`src/rtl/mips_pkg.sv`:
```
`default_nettype none
// ============================================================================
//  mips_pkg
//  Opcode/funct encodings, pipeline-control FSM states and decode helpers.
//  Revision: 1.0
// ============================================================================
package mips_pkg;

    localparam logic [5:0] c_op_rtype = 6'b000000;
    localparam logic [5:0] c_op_beq   = 6'b000100;
    localparam logic [5:0] c_op_bne   = 6'b000101;
    localparam logic [5:0] c_op_addi  = 6'b001000;
    localparam logic [5:0] c_op_lw    = 6'b100011;
    localparam logic [5:0] c_op_sw    = 6'b101011;

    localparam logic [5:0] c_fn_add   = 6'b100000;
    localparam logic [5:0] c_fn_mult  = 6'b011000;
    localparam logic [5:0] c_fn_multu = 6'b011001;
    localparam logic [5:0] c_fn_div   = 6'b011010;
    localparam logic [5:0] c_fn_divu  = 6'b011011;

    typedef enum logic [1:0] {
        ST_RUN     = 2'd0,
        ST_MD_WAIT = 2'd1,
        ST_MD_REL  = 2'd2
    } hsu_state_t;

    // For addi/lw the rt field names a destination, so it never creates a read hazard.
    function automatic logic op_uses_rt(input logic [5:0] op);
        return (op == c_op_rtype) || (op == c_op_beq) ||
               (op == c_op_bne)   || (op == c_op_sw);
    endfunction

    function automatic logic op_is_br(input logic [5:0] op);
        return (op == c_op_beq) || (op == c_op_bne);
    endfunction

    function automatic logic op_is_md(input logic [5:0] op, input logic [5:0] fn);
        return (op == c_op_rtype) && (fn[5:2] == c_fn_mult[5:2]);
    endfunction

    function automatic logic reg_match(input logic [4:0] r, input logic [4:0] rs,
                                       input logic [4:0] rt, input logic uses_rt);
        return (r != 5'd0) && ((r == rs) || (uses_rt && (r == rt)));
    endfunction

endpackage
`default_nettype wire

```
`src/rtl/hazard_stall_unit_if.sv`:
```
`default_nettype none
// ============================================================================
//  hazard_stall_unit_if
//  Pipeline-register view consumed by the hazard unit and the controls it returns.
//  Revision: 1.0
// ============================================================================
interface hazard_stall_unit_if #(
    parameter int CNT_W = 32
);
    logic [5:0]       IF_ID_OPcode;
    logic [5:0]       IF_ID_Funct;
    logic [4:0]       IF_ID_rs;
    logic [4:0]       IF_ID_rt;
    logic             ID_EX_MemRead;
    logic             ID_EX_RegWrite;
    logic [4:0]       ID_EX_rt;
    logic [4:0]       ID_EX_dst;
    logic             EX_MEM_MemRead;
    logic [4:0]       EX_MEM_rt;
    logic             Branch_Taken;
    logic             Jump;

    logic             PC_Write;
    logic             IF_ID_Write;
    logic             IF_ID_Flush;
    logic             ID_EX_Flush;
    logic             Stall;
    logic [CNT_W-1:0] Stall_Count;

    modport master (
        output IF_ID_OPcode, IF_ID_Funct, IF_ID_rs, IF_ID_rt,
               ID_EX_MemRead, ID_EX_RegWrite, ID_EX_rt, ID_EX_dst,
               EX_MEM_MemRead, EX_MEM_rt, Branch_Taken, Jump,
        input  PC_Write, IF_ID_Write, IF_ID_Flush, ID_EX_Flush, Stall, Stall_Count
    );

    modport slave (
        input  IF_ID_OPcode, IF_ID_Funct, IF_ID_rs, IF_ID_rt,
               ID_EX_MemRead, ID_EX_RegWrite, ID_EX_rt, ID_EX_dst,
               EX_MEM_MemRead, EX_MEM_rt, Branch_Taken, Jump,
        output PC_Write, IF_ID_Write, IF_ID_Flush, ID_EX_Flush, Stall, Stall_Count
    );

endinterface
`default_nettype wire

```
`src/rtl/hazard_stall_unit_sat_counter.sv`:
```
`default_nettype none
// ============================================================================
//  sat_counter
//  Up-counter that sticks at all-ones instead of wrapping; async active-low clear.
//  Revision: 1.0
// ============================================================================
module sat_counter #(
    parameter int WIDTH = 32
) (
    input  wire logic             clk,
    input  wire logic             rst_n,
    input  wire logic             i_inc,
    output logic [WIDTH-1:0]      o_count
);

    localparam logic [WIDTH-1:0] c_max = {WIDTH{1'b1}};

    logic [WIDTH-1:0] r_count;

    always_ff @(posedge clk or negedge rst_n) begin
        if (!rst_n) begin
            r_count <= '0;
        end else if (i_inc && (r_count != c_max)) begin
            r_count <= r_count + 1'b1;
        end
    end

    assign o_count = r_count;

endmodule
`default_nettype wire

```
`src/rtl/hazard_stall_unit.sv`:
```
`default_nettype none
// ============================================================================
//  hazard_stall_unit
//  Decode-stage stall/flush control: load-use, ID-branch operand and MULT/DIV hold.
//  Revision: 1.0
// ============================================================================
module hazard_stall_unit
    import mips_pkg::*;
#(
    parameter int MD_LAT = 8,
    parameter int CNT_W  = 32
) (
    input  wire logic           clk,
    input  wire logic           rst_n,
    hazard_stall_unit_if.slave  bus
);

    localparam int c_md_cnt_w = (MD_LAT > 1) ? $clog2(MD_LAT) : 1;
    localparam logic [c_md_cnt_w-1:0] c_md_load = c_md_cnt_w'(MD_LAT - 1);

    hsu_state_t              r_state;
    hsu_state_t              w_state_next;
    logic [c_md_cnt_w-1:0]   r_md_cnt;
    logic [c_md_cnt_w-1:0]   w_md_cnt_next;

    logic w_uses_rt;
    logic w_is_br;
    logic w_is_md;
    logic w_lu;
    logic w_br;
    logic w_haz;
    logic w_stall;
    logic w_if_id_flush;
    logic [CNT_W-1:0] w_stall_count;

    assign w_uses_rt = op_uses_rt(bus.IF_ID_OPcode);
    assign w_is_br   = op_is_br(bus.IF_ID_OPcode);
    assign w_is_md   = op_is_md(bus.IF_ID_OPcode, bus.IF_ID_Funct);

    assign w_lu  = bus.ID_EX_MemRead &
                   reg_match(bus.ID_EX_rt, bus.IF_ID_rs, bus.IF_ID_rt, w_uses_rt);
    // A branch resolved in ID needs its operands now: an ALU result still in EX
    // or a load still in MEM cannot reach the ID comparator in time.
    assign w_br  = w_is_br &
                   ((bus.ID_EX_RegWrite &
                     reg_match(bus.ID_EX_dst, bus.IF_ID_rs, bus.IF_ID_rt, w_uses_rt)) |
                    (bus.EX_MEM_MemRead &
                     reg_match(bus.EX_MEM_rt, bus.IF_ID_rs, bus.IF_ID_rt, w_uses_rt)));
    assign w_haz = w_lu | w_br;

    always_ff @(posedge clk or negedge rst_n) begin
        if (!rst_n) begin
            r_state  <= ST_RUN;
            r_md_cnt <= '0;
        end else begin
            r_state  <= w_state_next;
            r_md_cnt <= w_md_cnt_next;
        end
    end

    // Detection is masked while reset is asserted so the pipeline sees free-running defaults.
    always_comb begin
        w_state_next  = r_state;
        w_md_cnt_next = r_md_cnt;
        w_stall       = 1'b0;
        w_if_id_flush = 1'b0;
        if (rst_n) begin
            case (r_state)
                ST_RUN: begin
                    if (w_haz) begin
                        w_stall = 1'b1;
                    end else if (w_is_md) begin
                        w_stall = 1'b1;
                        if (MD_LAT == 1) begin
                            w_state_next = ST_MD_REL;
                        end else begin
                            w_state_next  = ST_MD_WAIT;
                            w_md_cnt_next = c_md_load;
                        end
                    end else begin
                        w_if_id_flush = bus.Branch_Taken | bus.Jump;
                    end
                end
                ST_MD_WAIT: begin
                    // The RUN entry cycle already stalled once, so leave as the count hits zero.
                    w_stall       = 1'b1;
                    w_md_cnt_next = r_md_cnt - 1'b1;
                    if (r_md_cnt <= c_md_cnt_w'(1)) begin
                        w_state_next  = ST_MD_REL;
                        w_md_cnt_next = '0;
                    end
                end
                ST_MD_REL: begin
                    w_state_next = ST_RUN;
                end
                default: begin
                    w_state_next  = ST_RUN;
                    w_md_cnt_next = '0;
                end
            endcase
        end
    end

    sat_counter #(
        .WIDTH   (CNT_W)
    ) u_stall_cnt (
        .clk     (clk),
        .rst_n   (rst_n),
        .i_inc   (w_stall),
        .o_count (w_stall_count)
    );

    assign bus.PC_Write    = ~w_stall;
    assign bus.IF_ID_Write = ~w_stall;
    assign bus.ID_EX_Flush = w_stall;
    assign bus.IF_ID_Flush = w_if_id_flush;
    assign bus.Stall       = w_stall;
    assign bus.Stall_Count = w_stall_count;

endmodule
`default_nettype wire

```
`src/flat_wrapper.sv`:
```
// flat-port wrapper written by rule: the top's interface ports become plain ports
module hazard_stall_unit_flat import mips_pkg::*;
#(
    parameter int MD_LAT = 8,
    parameter int CNT_W  = 32
)
  (clk, rst_n, bus_IF_ID_OPcode, bus_IF_ID_Funct, bus_IF_ID_rs, bus_IF_ID_rt, bus_ID_EX_MemRead, bus_ID_EX_RegWrite, bus_ID_EX_rt, bus_ID_EX_dst, bus_EX_MEM_MemRead, bus_EX_MEM_rt, bus_Branch_Taken, bus_Jump, bus_PC_Write, bus_IF_ID_Write, bus_IF_ID_Flush, bus_ID_EX_Flush, bus_Stall, bus_Stall_Count);
  hazard_stall_unit_if #(.CNT_W(CNT_W)) bus_i ();
  input  wire logic clk;
  input  wire logic rst_n;
  input wire logic [$bits(bus_i.IF_ID_OPcode)-1:0] bus_IF_ID_OPcode;
  input wire logic [$bits(bus_i.IF_ID_Funct)-1:0] bus_IF_ID_Funct;
  input wire logic [$bits(bus_i.IF_ID_rs)-1:0] bus_IF_ID_rs;
  input wire logic [$bits(bus_i.IF_ID_rt)-1:0] bus_IF_ID_rt;
  input wire logic [$bits(bus_i.ID_EX_MemRead)-1:0] bus_ID_EX_MemRead;
  input wire logic [$bits(bus_i.ID_EX_RegWrite)-1:0] bus_ID_EX_RegWrite;
  input wire logic [$bits(bus_i.ID_EX_rt)-1:0] bus_ID_EX_rt;
  input wire logic [$bits(bus_i.ID_EX_dst)-1:0] bus_ID_EX_dst;
  input wire logic [$bits(bus_i.EX_MEM_MemRead)-1:0] bus_EX_MEM_MemRead;
  input wire logic [$bits(bus_i.EX_MEM_rt)-1:0] bus_EX_MEM_rt;
  input wire logic [$bits(bus_i.Branch_Taken)-1:0] bus_Branch_Taken;
  input wire logic [$bits(bus_i.Jump)-1:0] bus_Jump;
  output wire logic [$bits(bus_i.PC_Write)-1:0] bus_PC_Write;
  output wire logic [$bits(bus_i.IF_ID_Write)-1:0] bus_IF_ID_Write;
  output wire logic [$bits(bus_i.IF_ID_Flush)-1:0] bus_IF_ID_Flush;
  output wire logic [$bits(bus_i.ID_EX_Flush)-1:0] bus_ID_EX_Flush;
  output wire logic [$bits(bus_i.Stall)-1:0] bus_Stall;
  output wire logic [$bits(bus_i.Stall_Count)-1:0] bus_Stall_Count;
  assign bus_i.IF_ID_OPcode = bus_IF_ID_OPcode;
  assign bus_i.IF_ID_Funct = bus_IF_ID_Funct;
  assign bus_i.IF_ID_rs = bus_IF_ID_rs;
  assign bus_i.IF_ID_rt = bus_IF_ID_rt;
  assign bus_i.ID_EX_MemRead = bus_ID_EX_MemRead;
  assign bus_i.ID_EX_RegWrite = bus_ID_EX_RegWrite;
  assign bus_i.ID_EX_rt = bus_ID_EX_rt;
  assign bus_i.ID_EX_dst = bus_ID_EX_dst;
  assign bus_i.EX_MEM_MemRead = bus_EX_MEM_MemRead;
  assign bus_i.EX_MEM_rt = bus_EX_MEM_rt;
  assign bus_i.Branch_Taken = bus_Branch_Taken;
  assign bus_i.Jump = bus_Jump;
  assign bus_PC_Write = bus_i.PC_Write;
  assign bus_IF_ID_Write = bus_i.IF_ID_Write;
  assign bus_IF_ID_Flush = bus_i.IF_ID_Flush;
  assign bus_ID_EX_Flush = bus_i.ID_EX_Flush;
  assign bus_Stall = bus_i.Stall;
  assign bus_Stall_Count = bus_i.Stall_Count;
  hazard_stall_unit #(.MD_LAT(MD_LAT), .CNT_W(CNT_W)) u_core (.clk(clk), .rst_n(rst_n), .bus(bus_i));
endmodule
```
`config.mk`:
```
export PLATFORM = asap7
export DESIGN_NAME = hazard_stall_unit_flat
export DESIGN_NICKNAME = d
export VERILOG_FILES = /design/src/rtl/mips_pkg.sv /design/src/rtl/hazard_stall_unit_if.sv /design/src/rtl/hazard_stall_unit_sat_counter.sv /design/src/rtl/hazard_stall_unit.sv /design/src/flat_wrapper.sv
export SDC_FILE = /design/constraint.sdc
export NUM_CORES = 1
export LEC_CHECK = 0
export BUFFER_PORTS_ARGS = -buffer_cell BUFx4_ASAP7_75t_R
export CORE_ASPECT_RATIO = 1.2
export CORE_MARGIN = 1
export CORE_UTILIZATION = 30
export CORNER = BC
export DETAILED_ROUTE_END_ITERATION = 6
export PLACE_DENSITY = 0.64
export RECOVER_POWER = 100
export SLEW_MARGIN = 10
export SYNTH_ARGS = -nofsm -noshare
export SYNTH_HDL_FRONTEND = slang
export SYNTH_SLANG_ARGS = --single-unit
```
`constraint.sdc`:
```
# times in ps, capacitances in fF
create_clock -name clk -period 630 [get_ports clk]
set_input_delay 0 -clock clk [delete_from_list [all_inputs] [get_ports clk]]
set_output_delay 0 -clock clk [all_outputs]
set_load 3 [all_outputs]
```
==> results.py, run 1 <==
metrics = {
    "outcome": {
        "status": "finished, final reports clean",
    },
    "layout": {
        "layout.nets": 442,
        "finish.utilization": 0.402,
        "layout-drive-gt1-share": 0.409,
        "layout.cells.non_filler": 491,
        "area_growth_pct": 32.1,
        "antenna_cells": 0,
    },
    "hold_path": {
        "hold_depth": 4,
        "holdCritPathClass": "in -> reg",
    },
    "synth": {
        "synth.top_cell.area_share": 0.357,
        "netlist_area_um2": 39.2,
        "ys.flop_type": "DFFASRHQNx1",
        "synth_common_cells": "INVx1, XNOR2x2, DFFASRHQNx1",
        "yosysMostFrequentCell": "INVx1",
        "synthArstFlopShare": 1.00,
        "ys_seq_area_frac": 0.357,
        "synthCells": 282,
        "syn_avg_cell_area_um2": 0.139,
        "ys_top_cells_by_area": "DFFASRHQNx1, XNOR2x2, INVx1, XOR2x2, AND3x1",
        "ys_ff_latch": 37,
        "yosysUniqueCellTypes": 34,
        "synth_top_area_cell": "DFFASRHQNx1",
        "yosys_warnings": 1,
    },
    "setup_path": {
        "worst_path_max_delay_cell": "DFFASRHQNx1",
        "required_ps": 659,
        "crit_buf_inv": 0,
        "cpLargestDelayFamily": "simple AND/OR/NAND/NOR gates",
        "crit_chain": "OR4x1 -> OR4x2 -> OR4x1 -> OR3x1 -> AND5x1 -> NAND2x1 -> XNOR2x2",
        "cp_common_cell": "OR4x1",
        "cp_data_arrival_time_ps": 342,
        "crit_fanout": 18,
        "r2r_cells": 7,
        "critPathKind": "reg -> reg",
        "start_kind": "flip-flop",
        "worst-path-stages": 7,
        "cp-end-kind": "flip-flop",
        "critical_path.max_stage_delay_ps": 56,
    },
    "clock_tree": {
        "cts_tree": "built",
        "root_buffer": "BUFx4",
        "clock_sinks": 37,
        "clockBufferDepth": 2,
        "post-cts-setup-buffers": 0,
        "path_clk_slew_ps": 16,
        "cts_made_buffers": 5,
        "clk_latency_ps": 42,
        "ctsHtreeMaxLevel": 2,
    },
    "floorplan": {
        "die-area_um2": 181,
        "start_util": 0.305,
        "pin_count": 81,
        "chipHeight_um": 14.5,
        "fp-row-count": 46,
        "core_area_um2": 129,
        "die_w_um": 12.4,
    },
    "sta": {
        "fin_tns_setup_ps": 0,
        "tightest_slew_ps": 151,
        "max_freq_mhz": 3200,
        "slew_headroom": 0.529,
        "post-route-period-util": 0.496,
        "fin_crit_ps": 312,
        "rsz0062_at_grt": "false",
        "setup_violations": 0,
        "finClkSkew_ps": 2.64,
        "final_max_slew_viol_count": 0,
        "hold_viol": 0,
        "setup_ws_ps": 318,
    },
    "placement": {
        "gp_routability_congestion": 0.526,
        "io_buffers": 78,
        "dp.cells": 480,
        "dp_hpwl_um": 665,
        "dpl_worst_slack_ps": 338,
    },
    "detailed_routing": {
        "postRouteAntennaNets": 0,
        "routed_wl_um": 816,
        "drtIter0Drc": 38,
        "post_drt_wl_per_cell_um": 1.66,
        "top_layer_used": "M5",
        "vias": 2889,
        "wl_m4_um": 98,
        "wl_m2_um": 297,
        "route.m3.wl_um": 401,
        "viasPerCell": 5.88,
        "first_pass_iters": 4,
        "drc": 0,
    },
    "power": {
        "p_per_area_nw_per_um2": 4220,
        "ir_worst_vdd_uv": 2850,
        "p_leak_nw": 34.3,
        "power.total_uw": 218,
    },
    "global_route": {
        "grt_pass1_wl_um": 1360,
        "first_global_vias": 2887,
        "overflow": 0,
        "grt.total_usage": 0.0569,
        "grt_max_degree": 38,
    },
    "flow_run": {
        "drv_cap": 0,
    },
}
-- sequential cells by signal, summed over array words and instances (netlist names) --
register                    count
u_core.r_state                  2
u_core.u_stall_cnt.o_count     32
u_core.r_md_cnt                 3
-- final timing paths --
| kind | startpoint | end | slack (ps) |
|---|---|---|---|
| hold reg to reg | u_core.u_stall_cnt.o_count[0]$_DFFE_PN0P_ | u_core.u_stall_cnt.o_count[0]$_DFFE_PN0P_ | 42 |
| setup / recovery | u_core.u_stall_cnt.o_count[4]$_DFFE_PN0P_ | u_core.u_stall_cnt.o_count[3]$_DFFE_PN0P_ | 318 |
| hold / removal | bus_ID_EX_RegWrite | u_core.r_state[0]$_DFFE_PN0P_ | 11 |
| max in group asynchronous | rst_n | u_core.u_stall_cnt.o_count[20]$_DFFE_PN0P_ | 581 |
| setup reg to reg | u_core.u_stall_cnt.o_count[4]$_DFFE_PN0P_ | u_core.u_stall_cnt.o_count[3]$_DFFE_PN0P_ | 318 |
| min in group asynchronous | rst_n | u_core.u_stall_cnt.o_count[5]$_DFFE_PN0P_ | 19 |
-- per-stage QoR --
step	hold slack [ps]	cell area (um2)
floorplan	-16.9	40.8
global route	11.3	51.8
detailed placement	15.6	50.8
CTS	10.2	51.8
finish	10.6	51.8
global placement	16.1	50.8
-- timing repair --
item,4_1_cts,5_1_grt
hold endpoints to repair,37,0
hold buffers,3,0
resized for setup,0,0
-- cells by family after synthesis --
logic type                share of synthesized area
buffers and inverters                        0.0713
DFF                                           0.357
other                                       0.00111
AOI/OAI and AO/OA                            0.0829
and+or+nand+nor                               0.256
xor gates and xnor gates                      0.231
-- cells in the final DEF (no fill, tap or decap), types with 7 or more instances in the layout --
cell          n
BUFx4        83
INVx1        49
XNOR2x2      40
DFFASRHQNx1  37
TIEHIx1      37
AND3x1       16
AND2x2       12
NOR2x1       12
OR3x1        12
AND4x1       11
XOR2x2       10
OR4x1         9
AND5x1        9
NAND2x1       7
AOI21x1       7
AO21x1        7
-- worst min-delay path: stages --
cell	delay [ps]
BUFx4	14
AND3x1	20
AOI211x1	16
AO22x1	14
-- layout make-up --
class | instances | area [um2]
well taps | 92 | 2.68
clock inverters | 1 | 0.0729
fillers | 633 | 77.0
tie cells | 37 | 1.62
flip-flops and latches | 37 | 14.0
multi-input cells | 187 | 22.3
inverters | 49 | 2.14
repair buffers | 81 | 8.18
clock buffers | 7 | 0.758
-- power by group --
group          switching, mW  internal (mW)  leakage [nW]  total, mW
sequential           0.00733         0.0788          4.44     0.0861
clock                 0.0300         0.0290         0.625     0.0590
combinational         0.0316         0.0417          29.3     0.0733
-- metal layers --
metal,up-vias,global-route usage
M7,-,0
M6,0,0
M5,0,0.0118
M4,29,0.0315
M3,161,0.114
M2,1563,0.120
M1,1136,-
Power figures use the tool's default switching activity.
==> run 2, diff against run 1 <==
--- a/config.mk
+++ b/config.mk
@@ -11,7 +11,7 @@
 export CORE_UTILIZATION = 30
 export CORNER = BC
 export DETAILED_ROUTE_END_ITERATION = 6
-export PLACE_DENSITY = 0.64
+export PLACE_DENSITY = 0.65
 export RECOVER_POWER = 100
 export SLEW_MARGIN = 10
 export SYNTH_ARGS = -nofsm -noshare
==> constraint.sdc (replaced) <==
# times in ps, capacitances in fF
create_clock -name clk -period 270 [get_ports clk]
set_input_delay 0 -clock clk [delete_from_list [all_inputs] [get_ports clk]]
set_output_delay 0 -clock clk [all_outputs]
set_load 3 [all_outputs]
==> run 2 against run 1 <==
Against the previous run:
- worst hold slack worse by 8.7 ps
- core utilization up 0.89 points
- final cell count grew 2.9%
- sequential cell count is the same
- global-route usage rose by 0.18 points
- die area stayed put
==> results.py, run 2 (same netlist as run 1, synthesis figures left out) <==
metrics = {
    "outcome": {
        "status": "finished, final reports clean",
    },
    "setup_path": {
        "cp_data_arrival_time_ps": 289,
        "cp_common_cell": "AND3x1",
        "cp-end-kind": "flip-flop",
        "crit_fanout": 14,
        "critical_path.max_stage_delay_ps": 49,
        "critPathKind": "reg -> reg",
        "start_kind": "flip-flop",
        "crit_chain": "OR3x1 -> OR4x2 -> OR4x1 -> OR3x2 -> BUFx4f -> AND3x1 -> AND3x1 -> XNOR2x2",
        "worst_path_max_delay_cell": "DFFASRHQNx1",
        "cpLargestDelayFamily": "simple AND/OR/NAND/NOR gates",
        "required_ps": 298,
        "crit_buf_inv": 1,
    },
    "clock_tree": {
        "cts_made_buffers": 5,
        "clockBufferDepth": 2,
        "cts_tree": "built",
        "ctsHtreeMaxLevel": 2,
        "clk_latency_ps": 41,
        "root_buffer": "BUFx4",
        "path_clk_slew_ps": 15,
        "clock_sinks": 37,
    },
    "floorplan": {
        "die-area_um2": 181,
        "pin_count": 81,
        "die_w_um": 12.4,
        "core_area_um2": 129,
        "start_util": 0.305,
        "chipHeight_um": 14.5,
        "fp-row-count": 46,
    },
    "global_route": {
        "grt_max_degree": 38,
        "first_global_vias": 2937,
        "grt.total_usage": 0.0587,
        "overflow": 0,
        "grt_pass1_wl_um": 1380,
    },
    "sta": {
        "max_freq_mhz": 3820,
        "final_max_slew_viol_count": 0,
        "finClkSkew_ps": 2.13,
        "hold_viol": 0,
        "post-route-period-util": 0.969,
        "rsz0062_at_grt": "false",
        "setup_violations": 0,
        "tightest_slew_ps": 120,
        "fin_crit_ps": 262,
        "slew_headroom": 0.625,
        "setup_ws_ps": 8.37,
        "fin_tns_setup_ps": 0,
    },
    "placement": {
        "io_buffers": 78,
        "dpl_worst_slack_ps": 9.42,
        "gp_routability_congestion": 0.522,
        "dp.cells": 497,
        "dp_hpwl_um": 696,
    },
    "detailed_routing": {
        "postRouteAntennaNets": 0,
        "post_drt_wl_per_cell_um": 1.66,
        "first_pass_iters": 3,
        "drtIter0Drc": 45,
        "vias": 2946,
        "routed_wl_um": 840,
        "viasPerCell": 5.83,
        "drc": 0,
    },
    "layout": {
        "nFillCells": 653,
        "largest_reg_flops": 32,
        "mostFrequentLayoutCells": "BUFx4, INVx1, XNOR2x2, DFFASRHQNx1, TIEHIx1",
        "layout-drive-gt1-share": 0.431,
        "final_common_cell": "BUFx4",
        "layout.cells.non_filler": 505,
        "area_growth_pct": 35.0,
        "layout.nets": 458,
        "antenna_cells": 0,
    },
    "hold_path": {
        "holdCritPathClass": "in -> reg",
    },
    "flow_run": {
        "drv_cap": 0,
    },
    "power": {
        "p_per_area_nw_per_um2": 9720,
        "ir_worst_vdd_uv": 6590,
        "p_leak_nw": 35.7,
    },
}
==> run 2: report_power, final <==
part,switching (mW),total [mW],internal (mW)
Combinational,0.0823,0.186,0.104
Sequential,0.0111,0.195,0.184
Clock,0.0642,0.134,0.0693
==> run 2: through the flow <==
step           hold slack, ps  total power [mW]  instance area (um2)   util
6_report                 1.95             0.515                 53.0  0.411
5_1_grt                 0.903             0.533                 53.0  0.411
4_1_cts                 0.266             0.522                 53.2  0.413
3_5_place_dp             15.5             0.390                 52.3  0.406
3_3_place_gp             15.3             0.387                 52.3  0.406
2_1_floorplan           -16.9             0.310                 40.8      -
==> run 2: tightest hold or removal path, delay by kind of cell <==
kind | cells | cell delay (ps)
AO/OA/AOI/OAI | 1 | 16
buffers and inverters | 3 | 38
==> run 2: repair_timing <==
item,4_1_cts,5_1_grt
endpoints found under the hold margin,37,0
setup endpoints to repair,0,2
hold buffers,2,0
setup buffers,0,0
resized for setup,0,1
==> run 2: layout make-up <==
class | count | area (um2) | area share
inverter | 49 | 2.14 | 0.0405
clock buffer | 6 | 0.744 | 0.0140
tie | 37 | 1.62 | 0.0306
multi-input combinational | 187 | 22.4 | 0.422
sequential | 37 | 14.0 | 0.265
timing repair buffer | 97 | 9.40 | 0.178
tap | 92 | 2.68 | 0.0506
==> run 2: path summary, 6_finish.rpt <==
kind / cells after the start / slack, ps / endpoint / startpoint
hold reg to reg: 1 / 43 / u_core.u_stall_cnt.o_count[30]$_DFFE_PN0P_ / u_core.u_stall_cnt.o_count[30]$_DFFE_PN0P_
max in group asynchronous: 3 / 234 / u_core.r_md_cnt[1]$_DFFE_PN0P_ / rst_n
setup reg to reg: 8 / 8 / u_core.u_stall_cnt.o_count[18]$_DFFE_PN0P_ / u_core.u_stall_cnt.o_count[1]$_DFFE_PN0P_
min in group asynchronous: 3 / 11 / u_core.u_stall_cnt.o_count[3]$_DFFE_PN0P_ / rst_n
hold / removal: 4 / 2 / u_core.r_state[1]$_DFFE_PN0P_ / rst_n
setup / recovery: 8 / 8 / u_core.u_stall_cnt.o_count[18]$_DFFE_PN0P_ / u_core.u_stall_cnt.o_count[1]$_DFFE_PN0P_
==> run 2: layer usage <==
| metal | up-vias | global-route usage | routed length [um] |
|---|---|---|---|
| M1 | 1165 | - | - |
| M2 | 1622 | 0.117 | 297 |
| M3 | 134 | 0.122 | 431 |
| M4 | 25 | 0.0344 | 95 |
| M5 | 0 | 0.0116 | 15 |
| M6 | 0 | 0 | 0 |
| M7 | - | 0 | 0 |
==> run 3, diff against run 2 <==
--- a/config.mk
+++ b/config.mk
@@ -5,13 +5,12 @@
 export SDC_FILE = /design/constraint.sdc
 export NUM_CORES = 1
 export LEC_CHECK = 0
-export BUFFER_PORTS_ARGS = -buffer_cell BUFx4_ASAP7_75t_R
+export BUFFER_PORTS_ARGS = -buffer_cell BUFx2_ASAP7_75t_R
 export CORE_ASPECT_RATIO = 1.2
-export CORE_MARGIN = 1
 export CORE_UTILIZATION = 30
 export CORNER = BC
 export DETAILED_ROUTE_END_ITERATION = 6
-export PLACE_DENSITY = 0.65
+export PLACE_DENSITY_LB_ADDON = 0.05
 export RECOVER_POWER = 100
 export SLEW_MARGIN = 10
 export SYNTH_ARGS = -nofsm -noshare
==> run 3 against run 2 <==
Against the previous run:
- count of clock-buffer cells in the layout unchanged
- setup slack gained 0.60 ps
- clock power is 5% higher
- final area decreased by 3.2%
- global-route usage up 0.15 points
- core utilization decreased by 1.3 points
- worst hold slack better by 1.7 ps
- power shrank 0.70%
- combinational power shrank 4%
- critical path type unchanged
- largest power group unchanged
==> results.py, run 3 (same netlist as run 1, synthesis figures left out) <==
metrics = {
    "floorplan": {
        "core_area_um2": 129,
        "start_util": 0.305,
        "die_w_um": 12.4,
        "die-area_um2": 181,
        "fp-row-count": 46,
        "chipHeight_um": 14.5,
        "pin_count": 81,
    },
    "layout": {
        "area_growth_pct": 30.7,
        "regArea_um2": 14.0,
        "layout.nets": 464,
        "largest_reg_flops": 32,
        "design_area_um2": 51.3,
        "nFillCells": 715,
        "finish.utilization": 0.398,
        "antenna_cells": 0,
        "layout-drive-gt1-share": 0.442,
        "mostFrequentLayoutCells": "BUFx2, INVx1, XNOR2x2, DFFASRHQNx1, TIEHIx1",
        "multi_input_area_um2": 22.4,
        "final_common_cell": "BUFx2",
    },
    "setup_path": {
        "cp-end-kind": "flip-flop",
        "crit_fanout": 11,
        "critical_path.max_stage_delay_ps": 44,
        "r2r_cells": 8,
        "crit_buf_inv": 1,
        "r2r-end": "u_core.u_stall_cnt.o_count[18]$_DFFE_PN0P_",
        "critPathKind": "reg -> reg",
        "start_kind": "flip-flop",
        "crit_chain": "OR5x1 -> OR4x2 -> OR4x1 -> OR3x2 -> BUFx6f -> AND3x1 -> AND3x1 -> XNOR2x2",
        "startpoint": "u_core.u_stall_cnt.o_count[11]$_DFFE_PN0P_",
        "worst_path_max_delay_cell": "DFFASRHQNx1",
        "reg2reg_from": "u_core.u_stall_cnt.o_count[11]$_DFFE_PN0P_",
        "cp_common_cell": "AND3x1",
        "cp_data_arrival_time_ps": 290,
        "worst-path-stages": 8,
        "reg2reg_slack_ps": 9,
        "cpLargestDelayFamily": "simple AND/OR/NAND/NOR gates",
        "endpoint": "u_core.u_stall_cnt.o_count[18]$_DFFE_PN0P_",
        "required_ps": 299,
    },
    "placement": {
        "gp_routability_congestion": 0.528,
        "dp_hpwl_um": 723,
        "place_area_um2": 50.4,
        "dpl_worst_slack_ps": 10.9,
        "io_buffers": 78,
    },
    "sta": {
        "fin_crit_ps": 261,
        "finClkSkew_ps": 2.53,
        "slew_headroom": 0.663,
        "rsz0062_at_grt": "false",
        "max_freq_mhz": 3830,
        "hold_viol": 0,
        "fin_tns_setup_ps": 0,
        "post-route-period-util": 0.967,
        "setup_ws_ps": 8.97,
        "setup_violations": 0,
        "final_max_slew_viol_count": 0,
        "tightest_slew_ps": 108,
    },
    "hold_path": {
        "holdCritPathClass": "in -> async",
    },
    "detailed_routing": {
        "viasPerCell": 5.70,
        "post_drt_wl_per_cell_um": 1.72,
        "postRouteAntennaNets": 0,
        "routed_wl_um": 882,
        "vias": 2926,
        "first_pass_iters": 3,
        "drc": 0,
        "drtIter0Drc": 46,
    },
    "flow_run": {
        "drv_cap": 0,
    },
    "global_route": {
        "grt_pass1_wl_um": 1380,
        "first_global_vias": 2846,
        "grt_max_degree": 33,
        "overflow": 0,
        "grt.total_usage": 0.0602,
    },
    "power": {
        "ir_worst_vdd_uv": 3530,
        "power.total_uw": 511,
        "p_per_area_nw_per_um2": 9970,
        "p_leak_nw": 32.2,
    },
    "clock_tree": {
        "ctsHtreeMaxLevel": 2,
        "path_clk_slew_ps": 19,
        "root_buffer": "BUFx4",
        "cts_tree": "built",
        "cts_made_buffers": 5,
        "postCtsResizedCells": 0,
        "clock_sinks": 37,
        "post-cts-setup-buffers": 0,
        "clockBufferDepth": 2,
        "hold_buffers": 4,
        "clk_latency_ps": 42,
    },
    "outcome": {
        "status": "finished, final reports clean",
    },
}
[run 3: cell type report]
| type | count | share of cell area |
|---|---|---|
| Tap cell | 92 | 0.0523 |
| Clock buffer | 6 | 0.0134 |
| Clock inverter | 2 | 0.00313 |
| Sequential cell | 37 | 0.274 |
| Timing Repair Buffer | 103 | 0.148 |
| Tie cell | 37 | 0.0316 |
| Inverter | 49 | 0.0418 |
| Multi-Input combinational cell | 187 | 0.436 |
[run 3: worst min path at each step]
stage,start,endpoint,slack (ps),cells past startpoint
after floorplan,rst_n,u_core.r_md_cnt[0]$_DFFE_PN0P_,-17,0
after global placement,rst_n,u_core.r_md_cnt[2]$_DFFE_PN0P_,6,1
after detailed placement,rst_n,u_core.r_state[0]$_DFFE_PN0P_,6,1
after CTS,bus_ID_EX_RegWrite,u_core.r_state[0]$_DFFE_PN0P_,4,4
after global routing,rst_n,u_core.r_state[0]$_DFFE_PN0P_,5,5
final,rst_n,u_core.r_state[0]$_DFFE_PN0P_,4,5
[run 3: tightest hold or removal path: cells and delay by family]
family | cells | cell delay [ps]
buffers and inverters | 5 | 69
[run 3: layer usage]
layer / global-route usage / up-vias / wire length, um
M3: 0.125 / 116 / 445
M7: 0 / - / 0
M6: 0 / 0 / 0
M2: 0.119 / 1607 / 326
M1: - / 1179 / -
M5: 0.0200 / 0 / 27
M4: 0.0290 / 24 / 83
[run 3: metrics by stage]
| stage | hold WS, ps | instances |
|---|---|---|
| 2_1_floorplan | -16.9 | 318 |
| 3_3_place_gp | 6.06 | 501 |
| 3_5_place_dp | 5.90 | 501 |
| 4_1_cts | 4.00 | 513 |
| 5_1_grt | 4.78 | 513 |
| 6_report | 3.60 | 513 |
[run 3: power breakdown]
group / switching (mW) / internal [mW] / leakage (nW)
Combinational: 0.0860 / 0.0914 / 27.1
Clock: 0.0761 / 0.0653 / 0.647
Sequential: 0.00873 / 0.184 / 4.44
Total: 0.171 / 0.340 / 32.2
